===== src/rtl/lin_interp.sv =====
// Linear-interpolation upsampler: emits 2^LOG2L values per input sample that ramp
// from the previous sample toward the current one (first-order hold).
module lin_interp #(
    parameter int WIDTH = 12,
    parameter int LOG2L = 3
) (
    input  logic                    clk,
    input  logic                    rst,
    input  logic signed [WIDTH-1:0] in_data,
    input  logic                    in_valid,
    output logic                    in_ready,
    output logic signed [WIDTH-1:0] out_data,
    output logic                    out_valid,
    input  logic                    out_ready,
    output logic                    underrun
);

    localparam int AW = WIDTH + LOG2L + 1;

    typedef enum logic [1:0] {
        EMPTY,
        PRIME,
        RUN
    } state_t;

    state_t                  state, state_n;
    logic signed [WIDTH-1:0] cur, cur_n;
    logic signed [WIDTH-1:0] nxt, nxt_n;
    logic signed [WIDTH-1:0] pend, pend_n;
    logic                    pend_v, pend_v_n;
    logic signed [WIDTH:0]   step, step_n;
    logic signed [AW-1:0]    acc, acc_n;
    logic [LOG2L-1:0]        k, k_n;
    logic                    underrun_n;
    logic                    in_xfer, out_xfer, seg_end;

    function automatic logic signed [WIDTH:0] diff(input logic signed [WIDTH-1:0] a,
                                                   input logic signed [WIDTH-1:0] b);
        return {a[WIDTH-1], a} - {b[WIDTH-1], b};
    endfunction

    function automatic logic signed [AW-1:0] scale(input logic signed [WIDTH-1:0] v);
        return {v[WIDTH-1], v, {LOG2L{1'b0}}};
    endfunction

    // Taking the bits above the fraction is an arithmetic shift, i.e. floor division by L.
    assign out_data = acc[LOG2L +: WIDTH];

    always_comb begin
        state_n    = state;
        cur_n      = cur;
        nxt_n      = nxt;
        pend_n     = pend;
        pend_v_n   = pend_v;
        step_n     = step;
        acc_n      = acc;
        k_n        = k;
        underrun_n = 1'b0;

        out_valid = (state == RUN);
        in_ready  = ~rst & ~((state == RUN) & pend_v);
        in_xfer   = in_valid & in_ready;
        out_xfer  = out_valid & out_ready;
        seg_end   = out_xfer & (k == '1);

        case (state)
            EMPTY: begin
                if (in_xfer) begin
                    cur_n   = in_data;
                    state_n = PRIME;
                end
            end
            PRIME: begin
                if (in_xfer) begin
                    nxt_n   = in_data;
                    acc_n   = scale(cur);
                    step_n  = diff(in_data, cur);
                    k_n     = '0;
                    state_n = RUN;
                end
            end
            RUN: begin
                if (in_xfer && !seg_end) begin
                    pend_n   = in_data;
                    pend_v_n = 1'b1;
                end
                if (out_xfer && !seg_end) begin
                    acc_n = acc + {{LOG2L{step[WIDTH]}}, step};
                    k_n   = k + LOG2L'(1);
                end
                // Segment end: the skid entry wins; otherwise a same-cycle input bypasses it.
                if (seg_end) begin
                    cur_n = nxt;
                    if (pend_v) begin
                        nxt_n    = pend;
                        step_n   = diff(pend, nxt);
                        acc_n    = scale(nxt);
                        k_n      = '0;
                        pend_v_n = 1'b0;
                    end else if (in_xfer) begin
                        nxt_n  = in_data;
                        step_n = diff(in_data, nxt);
                        acc_n  = scale(nxt);
                        k_n    = '0;
                    end else begin
                        state_n    = PRIME;
                        underrun_n = 1'b1;
                    end
                end
            end
            default: state_n = EMPTY;
        endcase
    end

    always_ff @(posedge clk) begin
        if (rst) begin
            state    <= EMPTY;
            cur      <= '0;
            nxt      <= '0;
            pend     <= '0;
            pend_v   <= 1'b0;
            step     <= '0;
            acc      <= '0;
            k        <= '0;
            underrun <= 1'b0;
        end else begin
            state    <= state_n;
            cur      <= cur_n;
            nxt      <= nxt_n;
            pend     <= pend_n;
            pend_v   <= pend_v_n;
            step     <= step_n;
            acc      <= acc_n;
            k        <= k_n;
            underrun <= underrun_n;
        end
    end

endmodule


===== config.mk =====
export PLATFORM = asap7
export DESIGN_NAME = lin_interp
export DESIGN_NICKNAME = d
export VERILOG_FILES = /design/src/rtl/lin_interp.sv
export SDC_FILE = /design/constraint.sdc
export NUM_CORES = 1
export LEC_CHECK = 0
export ABC_AREA = 1
export CORE_MARGIN = 1
export CORE_UTILIZATION = 45
export CORNER = WC
export CTS_BUF_LIST = BUFx8_ASAP7_75t_R
export DETAILED_ROUTE_END_ITERATION = 6
export DONT_BUFFER_PORTS = 1
export PLACE_DENSITY = 0.58
export SETUP_SLACK_MARGIN = 50.0
export SLEW_MARGIN = 5
export SYNTH_ARGS = -nofsm -noshare
export SYNTH_HDL_FRONTEND = slang
export SYNTH_SLANG_ARGS = --single-unit

===== constraint.sdc =====
# times in ps, capacitances in fF
create_clock -name clk -period 825 [get_ports clk]
set_clock_uncertainty 15 [all_clocks]
set_input_delay 247.5 -clock clk [delete_from_list [all_inputs] [get_ports clk]]
set_output_delay 247.5 -clock clk [all_outputs]
set_load 1 [all_outputs]

==> summary.md, run 1 <==
| Metric | Value |
|---|---|
| Commonest non-fill, non-tap cell in the layout | NAND2x1 |
| Hold Path Cell Cnt | 1 |
| Outcome | finished clean |
| Critical Path RT | between 800 and 900 ps |
| Area of placed instances | 94.33 um^2 |
| Detailed placement HPWL | 1571 um |
| Reg clk slew, reported paths | approximately 26 ps |
| Core Region | between 200 and 250 um^2 |
| Slew Limit Fails | 0 |
| CP max FO | 21 |
| Root Buffer | BUFx8 |
| Synth Instances | 894 |
| RSZ-0062 raised after global routing | no |
| M2 wire length | around 860 um |
| Port Buf Inserts | 0 |
| 1st-pass router iterations | 4 |
| Vias in the first global route | 6123 |
| DRT Wirelength | approximately 2000 um |
| Residual DRC count | 0 |
| Overall routing resource usage | slightly below 9% |
| Fin crit period | 712.5 ps |
| M3 WL | about 960 um |
| Initial drt markers | about 130 |
| Hold/Removal Path Class | reg2reg |
| Clk buf depth | 2 |
| Design Area, Final | 96.51 um^2 |
| Unique masters post-synth | 35 |
| Layout area overhead | -0.8690% |
| Layout cell share with drive strength beyond 1 | between 20% and 30% |
| Hold Fails Final Rpt | 0 |
| Sink Count | 71 |
| Fmax | 1404 MHz |
| Max Cap Viol | 0 |
| Worst hold slack | about 67 ps |
| Critical Path Start Type | flop |
| Max-slew headroom | a little under a fifth |
| Final nets | 850 |
| DIE HEIGHT | roughly 17 um |
| Maximum VDD drop | ~0.00074 V |
| Diodes inserted | 0 |
| Largest net degree at the start of global routing | 36 |
| Total CTS buffers | 9 |
| Avg Cell Area, Syn | 0.1089 um^2 |
| First-pass GRT wire length | 3132 um |
| Critical R2R Launch | pend_v$_SDFFE_PP0P_ |
| Initial Util | 45.63% |
| WS Path Type | reg2reg |
| # Post-CTS Setup Buffers | 0 |
| Reg2reg end | step[11]$_SDFFE_PP0P_ |
| Leakage | between 1 and 1.5 uW |
| Worst-Margin Slew | 259.1 ps |
| Top-Level Pins | 31 |
| Gr ovfl total | 0 |
| Number of H-tree levels | 3 |
| Number of cell rows | 54 |
| Worst R2R Setup Slack | 113 ps |
| Hold_buf cts | 0 |
| Critical path capture point type | flop |
| Synth Net Count | a little over 900 |
| CTS tree | built |
| P per Cell Area | ~2200 nW/um^2 |
| Yosys warns | 1 |
| Fin crit share | a little under nine tenths |
| Routability Congestion | roughly 0.57 |
| Cell Area, Synth | around 97 um^2 |
| Hold path start | step[1]$_SDFFE_PP0P_ |
| Routed via count | between 6000 and 7000 |
| Seq cells post-synth | between 70 and 80 |
| Commonest non-fill, non-tap cells in the layout | NAND2x1 (130), INVx1 (120), NOR2x1 (77), AOI21x1 (72), DFFHQNx1 (71) |
| Post-CTS sizing | 0 |
| M4 Wirelength | roughly 130 um |
| Final setup fails | 0 |
| Clk Latency, worst-skew pair | about 79 ps |
| Final ANT Viol Nets | 0 |
| Hold Path Sink | step[1]$_SDFFE_PP0P_ |
| Via density | ~7 |
| Arrival @ worst endpoint | 766 ps |
| Wirelength per Cell | approximately 2.1 um |
| DIE AREA | between 200 and 300 um^2 |
| Setup TNS Final | 0 ps |
| Post-synthesis sequential area ratio | approximately a fifth |
| R2R depth | 15 |
| Die Span X | 16.71 um |
## flip-flops by register name, summed over array words and instances (netlist names)
register and flops:
pend_v 1, underrun 1, k 3, acc 15
nxt 12, step 13, cur 12, state 2
pend 12
## layer usage
metal / share of wire (%) / track usage, %
M6: 0 / 0
M2: 43 / 21.06
M3: 48 / 17.27
M5: 1.8 / 1.707
M7: 0 / 0
M4: 6.4 / 2.248
## metrics by stage
step	util (%)	total power, uW	cells	setup slack (ps)
after floorplan	-	151.3	894	94.51
after global placement	44.21	151.4	925	100.9
after detailed placement	44.21	151.8	925	91.90
after CTS	45.23	215.8	941	108.7
after global routing	45.23	221.8	941	73.44
final	45.23	214.7	941	112.5
## worst max-delay path, stage by stage (launching register included)
cell and delay, ps:
DFFHQNx1 86, BUFx2 99, NOR2x1 54, INVx1 34
NAND2x1 32, NAND2x1 27, NAND2x1 21, OAI21x1 34
OAI21x1 34, AND2x2 40, OAI21x1 23, AO21x1 41
FAx1 74, NAND2x1 30, OA21x2 39, OAI22x1 17
## how the worst max path moves through the flow
| stage | endpoint | startpoint | slack [ps] |
|---|---|---|---|
| floorplan | step[11]$_SDFFE_PP0P_ | in_data[3] | 95 |
| global placement | step[11]$_SDFFE_PP0P_ | in_data[4] | 101 |
| detailed placement | step[11]$_SDFFE_PP0P_ | in_data[4] | 92 |
| CTS | step[11]$_SDFFE_PP0P_ | pend_v$_SDFFE_PP0P_ | 109 |
| global route | step[11]$_SDFFE_PP0P_ | pend_v$_SDFFE_PP0P_ | 73 |
| finish | step[11]$_SDFFE_PP0P_ | pend_v$_SDFFE_PP0P_ | 113 |
## logic make-up (layout without fill, tap and decap cells)
| logic type | count (synthesis) | after routing | share of synthesized area [%] |
|---|---|---|---|
| AOI/OAI and AO/OA | 286 | 286 | 31.99 |
| xor gates and xnor gates | 32 | 32 | 5.272 |
| adders and majority gates | 11 | 11 | 1.932 |
| buffers and inverters | 214 | 153 | 12.98 |
| DFF | 71 | 71 | 21.27 |
| and+or+nand+nor | 280 | 280 | 26.55 |
## power by group
part,leakage (uW),internal [uW],switching (uW),total (uW)
sequential,0.183,85.9,5.17,91.2
clock,0.0392,32.4,33.4,65.8
combinational,0.923,26.1,30.5,57.6
total,1.15,144,69.1,215
## Yosys cell counts, drive strengths merged
library cell | count | area, um^2
NAND2 | 132 | 11.66
INV | 127 | 5.701
BUF | 87 | 6.940
NOR2 | 79 | 7.028
AOI21 | 72 | 8.398
DFFHQN | 71 | 20.70
AO21 | 69 | 6.051
OAI21 | 50 | 5.832
OA21 | 47 | 4.797
OA211 | 33 | 3.849
AND2 | 27 | 2.420
XOR2 | 22 | 3.528
AND3 | 14 | 1.341
XNOR2 | 10 | 1.604
NAND3 | 9 | 1.443
OR2 | 9 | 0.7873
FA | 6 | 1.225
OAI22 | 6 | 0.8748
OR3 | 6 | 0.5249
MAJ | 5 | 0.6561
NOR3 | 4 | 0.6415
AOI22 | 3 | 0.4374
AO22 | 2 | 0.2624
AO32 | 2 | 0.2333
AOI221 | 2 | 0.4082
## final cells by class
class                           instances  area [um^2]
Multi-Input combinational cell        609        64.01
Inverter                              127        5.715
Fill cell                            1156        116.9
Timing Repair Buffer                   10       0.7582
Clock inverter                          7       0.5978
Sequential cell                        71        20.70
Tap cell                              108        3.149
Clock buffer                            9        1.575
(Power assumes the default switching activity.)
==> run 2, diff against run 1 <==
CELL_PAD_IN_SITES_DETAIL_PLACEMENT = 0   (was unset)
CELL_PAD_IN_SITES_GLOBAL_PLACEMENT = 1   (was unset)
PLACE_DENSITY = 0.72   (was 0.58)
==> run 2 against run 1 <==
Compared with the run above: worst setup slack lost 2.9 ps; die area did not move; highest routed layer unchanged; cell count rose by 0.11%; largest power group unchanged; clock-buffer cell count increased by 2; worst hold slack improved by 4.0 ps; sequential cell count did not move; via count grew 1.2%; critical path depth unchanged.
==> summary.md, run 2 (synthesis gave the netlist of run 1 again) <==
| Metric | Value |
|---|---|
| Commonest non-fill, non-tap cell in the layout | NAND2x1 |
| Hold/Removal Path Class | reg2reg |
| Port Buf Inserts | 0 (unchanged) |
| Number of cell rows | 54 (unchanged) |
| Crit-path leading delay family | simple AND/OR/NAND/NOR gates |
| First-pass GRT wire length | 3138 um (+0.19%) |
| # Post-CTS Setup Buffers | 0 (unchanged) |
| M4 Wirelength | 123 um (-3.1%) |
| M2 wire length | 852 um (-0.93%) |
| Crit path launch | pend_v$_SDFFE_PP0P_ |
| Reg2reg end | step[11]$_SDFFE_PP0P_ |
| Routability Congestion | 0.5786 (+1.3%) |
| Layout cell share with drive strength beyond 1 | 23.26% (+0.21 points) |
| Final ANT Viol Nets | 0 (unchanged) |
| Fmax | 1398 MHz (-0.40%) |
| CP max FO | 21 (unchanged) |
| Setup TNS Final | 0 ps (unchanged) |
| Worst Setup EP | step[11]$_SDFFE_PP0P_ |
| Vias in the first global route | 6108 (-0.24%) |
| Cell mode on critical path | NAND2x1 |
| Gr ovfl total | 0 (unchanged) |
| Critical Path RT | 876 ps (-3 ps) |
| DIE HEIGHT | 16.71 um (unchanged) |
| Residual DRC count | 0 (unchanged) |
| R2R depth | 15 (unchanged) |
| DRT Wirelength | 1990 um (+0.51%) |
| Critical path depth | 15 (unchanged) |
| CTS tree | built |
| Clk buf depth | 2 (unchanged) |
| Reg with most FFs | acc |
| M3 WL | 977 um (+2.3%) |
| Final nets | 851 (+0.12%) |
| Initial drt markers | 91 (-28%) |
| Core Region | 213.4 um^2 (unchanged) |
| WS Path Type | reg2reg |
| Critical R2R Launch | pend_v$_SDFFE_PP0P_ |
| Filler cell count | 1173 (+1.5%) |
| Sink Count | 71 (unchanged) |
| Commonest non-fill, non-tap cells in the layout | NAND2x1 (130), INVx1 (119), NOR2x1 (77), AOI21x1 (72), DFFHQNx1 (71) |
| Routed via count | 6675 (+1.2%) |
| Final core utilization | 45.35% (+0.12 points) |
| Outcome | finished clean |
| Clk Latency, worst-skew pair | 78 ps (about the same) |
| Detailed placement HPWL | 1574 um (+0.22%) |
| Critical Path Start Type | flop |
| Number of flip-flops in the largest register | 15 (unchanged) |
| Area of placed instances | 94.46 um^2 (+0.14%) |
| Leakage | 1.152 uW (+0.51%) |
| Grt M4 use | 2.052% (-0.20 points) |
| Diodes inserted | 0 (unchanged) |
| Layout area overhead | -0.5994% |
| DIE AREA | 279.2 um^2 (unchanged) |
| Maximum VDD drop | 0.0008082 V (+9.9%) |
| Max-slew headroom | 15.22% (-3.8 points) |
| Hold_buf cts | 0 (unchanged) |
| Design Area, Final | 96.77 um^2 (+0.27%) |
| Crit-path max cell delay | 100 ps (about the same) |
| Total CTS buffers | 9 (unchanged) |
| Arrival @ worst endpoint | 767 ps (about the same) |
| Fin crit share | 86.71% (+0.35 points) |
| Grt M2 use | 20.93% (-0.12 points) |
| Worst R2R Setup Slack | 110 ps (-3 ps) |
| Hold Fails Final Rpt | 0 (unchanged) |
| Busiest grt layer | M2 |
| CP Cell Sequence | BUFx2 -> NOR2x1 -> INVx1 -> NAND2x1 -> NAND2x1 -> NAND2x1 -> OAI21x1 -> OAI21x1 -> AND2x2 -> OAI21x1 -> AO21x1 -> FAx1 -> NAND2x1 -> OA21x2 -> OAI22x1 |
| M3 global-route usage | 17.76% (+0.49 points) |
| Top-Level Pins | 31 (unchanged) |
| Fin crit period | 715.4 ps (+2.866 ps) |
| Post-CTS sizing | 0 (unchanged) |
| Critical path capture point type | flop |
| Initial Util | 45.63% (unchanged) |
| Root Buffer | BUFx8 |
| Number of H-tree levels | 3 (unchanged) |
| Wirelength per Cell | 2.113 um (+0.40%) |
| Buf/Inv on CP | 2 (unchanged) |
| Via density | 7.086 (+1.1%) |
| Final setup fails | 0 (unchanged) |
| 1st-pass router iterations | 4 (unchanged) |
| Critical Path Slowest Stage Cell | BUFx2 |
| Reg clk slew, reported paths | 24 ps (about the same) |
| Max Cap Viol | 0 (unchanged) |
| Largest net degree at the start of global routing | 39 (+8.3%) |
| Worst-Margin Slew | 271.3 ps (+12.16 ps) |
| Total power | 218.3 uW (+1.7%) |
| RSZ-0062 raised after global routing | no |
| Biggest regs | acc (15), step (13) |
| P per Cell Area | 2256 nW/um^2 (+1.4%) |
| Overall routing resource usage | 8.771% (+0.054 points) |
| Die Span X | 16.71 um (unchanged) |
| Slew Limit Fails | 0 (unchanged) |
run 2: changes by cell type in the layout (fill, tap and decap cells not counted), sizes merged:
cell	delta
BUF	+3
INV	-2
run 2: how the worst min path moves through the flow:
stage,startpoint,end,slack (ps),depth (start not counted)
CTS,step[1]$_SDFFE_PP0P_,step[1]$_SDFFE_PP0P_,70,1
global route,step[1]$_SDFFE_PP0P_,step[1]$_SDFFE_PP0P_,73,1
detailed placement,step[1]$_SDFFE_PP0P_,step[1]$_SDFFE_PP0P_,69,1
finish,step[1]$_SDFFE_PP0P_,step[1]$_SDFFE_PP0P_,71,1
global placement,step[1]$_SDFFE_PP0P_,step[1]$_SDFFE_PP0P_,69,1
floorplan,step[1]$_SDFFE_PP0P_,step[1]$_SDFFE_PP0P_,60,1
run 2: cell type report:
| cell class | instances | area, um^2 | area share (%) |
|---|---|---|---|
| flip-flops and latches | 71 | 20.70 | 21.40 |
| multi-input cells | 609 | 64.01 | 66.14 |
| inverters | 127 | 5.715 | 5.906 |
| clock inverters | 5 | 0.3791 | 0.3917 |
| clock buffers | 11 | 1.925 | 1.989 |
| repair buffers | 11 | 0.8894 | 0.9191 |
| well taps | 108 | 3.149 | 3.254 |
run 2: power by group:
group	internal, uW	switching [uW]	leakage, uW
clock network	37.2	32.1	0.0420
registers	85.9	5.13	0.183
logic	26.2	30.6	0.926
total	149	67.8	1.15
run 2: layer usage:
layer / up-vias / part of all wire, %
M7: - / 0
M6: 0 / 0
M5: 0 / 1.9
M4: 36 / 6.2
M3: 259 / 49
M2: 3675 / 43
M1: 2705 / -
run 2: through the flow:
stage                     hold WS, ps  setup WS [ps]  cells
final                           70.72          109.6    942
after global routing            73.17          74.04    942
after CTS                       69.92          105.1    942
after detailed placement        69.41          93.52    926
after global placement          69.32          100.4    926
after floorplan                 59.79          94.51    894
run 2: worst reg2reg max path, stage delays in order, from the launching register on:
cell	delay, ps
DFFHQNx1	85
BUFx2	100
NOR2x1	56
INVx1	36
NAND2x1	32
NAND2x1	27
NAND2x1	21
OAI21x1	34
OAI21x1	34
AND2x2	40
OAI21x1	23
AO21x1	42
FAx1	75
NAND2x1	30
OA21x2	39
OAI22x1	17
==> run 3, diff against run 2 <==
GPL_TIMING_DRIVEN = 0   (was unset)
==> run 3 against run 2 <==
Compared with the run above: die area unchanged; global-route usage up 0.92 points; cell count up 8.1%; clock-buffer cell count down 2; power up 0.88%; register-to-register slack better by 42 ps; wire length up 9.6%; critical path type is now reg2out; largest power group unchanged; maximum frequency down 0.96%; highest routed layer unchanged; worst hold slack worse by 0.68 ps; non-clock buffer count up 76.
==> summary.md, run 3 (synthesis gave the netlist of run 1 again) <==
| Metric | Value |
|---|---|
| Port Buf Inserts | 0 (unchanged) |
| Sink Count | 71 (unchanged) |
| Number of cell rows | 54 (unchanged) |
| CTS tree | built |
| Top-Level Pins | 31 (unchanged) |
| Hold path start | step[1]$_SDFFE_PP0P_ |
| Final setup fails | 0 (unchanged) |
| Post-CTS sizing | 0 (unchanged) |
| Hold Path Sink | step[1]$_SDFFE_PP0P_ |
| Layout area overhead | 5.451% |
| Area of placed instances | 100.5 um^2 (+6.4%) |
| Biggest regs | acc (15), step (13) |
| WS Path Type | reg2out |
| Sequential Power Share | 41.2% (-0.6 points) |
| Max-slew headroom | 59.17% (+44 points) |
| Worst R2R Setup Slack | 152 ps (+42 ps) |
| Final ANT Viol Nets | 0 (unchanged) |
| Critical R2R Launch | pend_v$_SDFFE_PP0P_ |
| Initial drt markers | 100 (+9.9%) |
| Worst-Margin Slew | 130.7 ps (-140.6 ps) |
| # Post-CTS Setup Buffers | 0 (unchanged) |
| Hold Fails Final Rpt | 0 (unchanged) |
| Reg2reg end | step[11]$_SDFFE_PP0P_ |
| Switching part of the total | 32.10% (+1.0 points) |
| Hold_buf cts | 0 (unchanged) |
| Footprint of the multi-input gates | 64.01 um^2 (unchanged) |
| First-pass GRT wire length | 3419 um (+9.0%) |
| P per Cell Area | 2146 nW/um^2 (-4.9%) |
| DRT Wirelength | 2181 um (+9.6%) |
| Diodes inserted | 0 (unchanged) |
| Max Cap Viol | 0 (unchanged) |
| Vias in the first global route | 6666 (+9.1%) |
| Residual DRC count | 0 (unchanged) |
| Reg with most FFs | acc |
| Leakage | 1.305 uW (+13%) |
| Combinational power share | 29.2% (+2.8 points) |
| Design Area, Final | 102.7 um^2 (+6.1%) |
| Initial Util | 45.63% (unchanged) |
| Internal power | 148.2 uW (-0.75%) |
| Number of flip-flops in the largest register | 15 (unchanged) |
| 1st-pass router iterations | 4 (unchanged) |
| Total CTS buffers | 9 (unchanged) |
| Clock power frac | 29.6% (-2.2 points) |
| Layout cell share with drive strength beyond 1 | 29.56% (+6.3 points) |
| Root Buffer | BUFx8 |
| Fin crit period | 722.3 ps (+6.913 ps) |
| Clk buf depth | 2 (unchanged) |
| Hold/Removal Path Class | reg2reg |
| Routability Congestion | 0.5841 (+0.95%) |
| Detailed placement HPWL | 1812 um (+15%) |
| Setup TNS Final | 0 ps (unchanged) |
| Sw power | 70.71 uW (+4.3%) |
| Maximum VDD drop | 0.0006939 V (-14%) |
| DIE AREA | 279.2 um^2 (unchanged) |
| Fmax | 1385 MHz (-0.96%) |
| Reg clk slew, reported paths | 26 ps (+2 ps) |
| Routed via count | 7087 (+6.2%) |
| Final nets | 927 (+8.9%) |
| Commonest non-fill, non-tap cell in the layout | NAND2x1 |
| Die Span X | 16.71 um (unchanged) |
| CP max FO | 10 (-52%) |
| Filler cell count | 1185 (+1.0%) |
| RSZ-0062 raised after global routing | no |
| Critical path capture point type | primary output |
| Number of H-tree levels | 3 (unchanged) |
| FF/Latch Area | 20.70 um^2 (unchanged) |
| Via density | 6.962 (-1.8%) |
| Clk Latency, worst-skew pair | 78 ps (about the same) |
| DIE HEIGHT | 16.71 um (unchanged) |
| Core Region | 213.4 um^2 (unchanged) |
| Arrival @ worst endpoint | 460 ps (-307 ps) |
| Gr ovfl total | 0 (unchanged) |
| Total power | 220.3 uW (+0.88%) |
| Commonest non-fill, non-tap cells in the layout | NAND2x1 (130), INVx1 (120), NOR2x1 (77), AOI21x1 (72), DFFHQNx1 (71) |
| Fin crit share | 87.55% (+0.84 points) |
| Wirelength per Cell | 2.142 um (+1.4%) |
| Slew Limit Fails | 0 (unchanged) |
| Outcome | finished clean |
| R2R depth | 15 (unchanged) |
| Worst hold slack | 70.04 ps (-0.6831 ps) |
| Critical Path Start Type | flop |
| Critical Path RT | 563 ps (-314 ps) |
| Largest net degree at the start of global routing | 14 (-64%) |
| Overall routing resource usage | 9.690% (+0.92 points) |
| Hold Path Cell Cnt | 1 (unchanged) |
## run 3: cell count changes in the layout (fill, tap and decap cells not counted), moves of 2 or more
| cell | change |
|---|---|
| BUFx2 | +57 |
| BUFx3 | +17 |
| BUFx8 | -2 |
| INVx5 | +2 |
## run 3: area by class of cell
type	count	share of cell area [%]
Multi-Input combinational cell	609	62.35
Sequential cell	71	20.17
Buffer	87	6.760
Inverter	127	5.553
Tap cell	108	3.068
Clock buffer	9	1.534
Clock inverter	7	0.5681
## run 3: worst max path at each step
| stage | from | to | slack [ps] | cells after the start |
|---|---|---|---|---|
| after floorplan | in_data[3] | step[11]$_SDFFE_PP0P_ | 95 | 15 |
| after global placement | in_data[3] | step[11]$_SDFFE_PP0P_ | 55 | 15 |
| after detailed placement | in_data[3] | step[11]$_SDFFE_PP0P_ | 50 | 15 |
| after CTS | state[0]$_SDFFE_PP0P_ | out_valid | 97 | 5 |
| after global routing | state[0]$_SDFFE_PP0P_ | out_valid | 85 | 5 |
| final | state[0]$_SDFFE_PP0P_ | out_valid | 103 | 5 |
## run 3: stage by stage
step	util, %	setup slack [ps]	cells
detailed placement	47.10	49.84	1002
CTS	48.11	97.16	1018
global route	48.11	84.79	1018
global placement	47.10	54.79	1002
floorplan	-	94.51	894
finish	48.11	102.7	1018
## run 3: worst max-delay path, cell delays in order, from the launching register on
cell and delay [ps]:
DFFHQNx1 113, INVx3 38, NOR2x2 30, BUFx3 55, BUFx2 66, BUFx2 77
## run 3: per-layer routing
| layer | track usage (%) | up-vias | wire length (um) |
|---|---|---|---|
| M2 | 21.84 | 3914 | 873 |
| M5 | 2.343 | 0 | 50 |
| M1 | - | 2857 | - |
| M3 | 21.11 | 277 | 1131 |
| M4 | 1.256 | 39 | 126 |
| M6 | 0 | 0 | 0 |
| M7 | 0 | - | 0 |
## run 3: power groups by stage
| stage | Combinational (uW) | Sequential, uW | Clock, uW |
|---|---|---|---|
| 6_report | 64.3 | 90.8 | 65.1 |
| 3_3_place_gp | 64.0 | 93.5 | 0 |
| 5_1_grt | 67.6 | 91.1 | 68.9 |
| 3_5_place_dp | 64.4 | 93.6 | 0 |
| 4_1_cts | 64.6 | 90.8 | 65.9 |
| 2_1_floorplan | 58.5 | 92.8 | 0 |
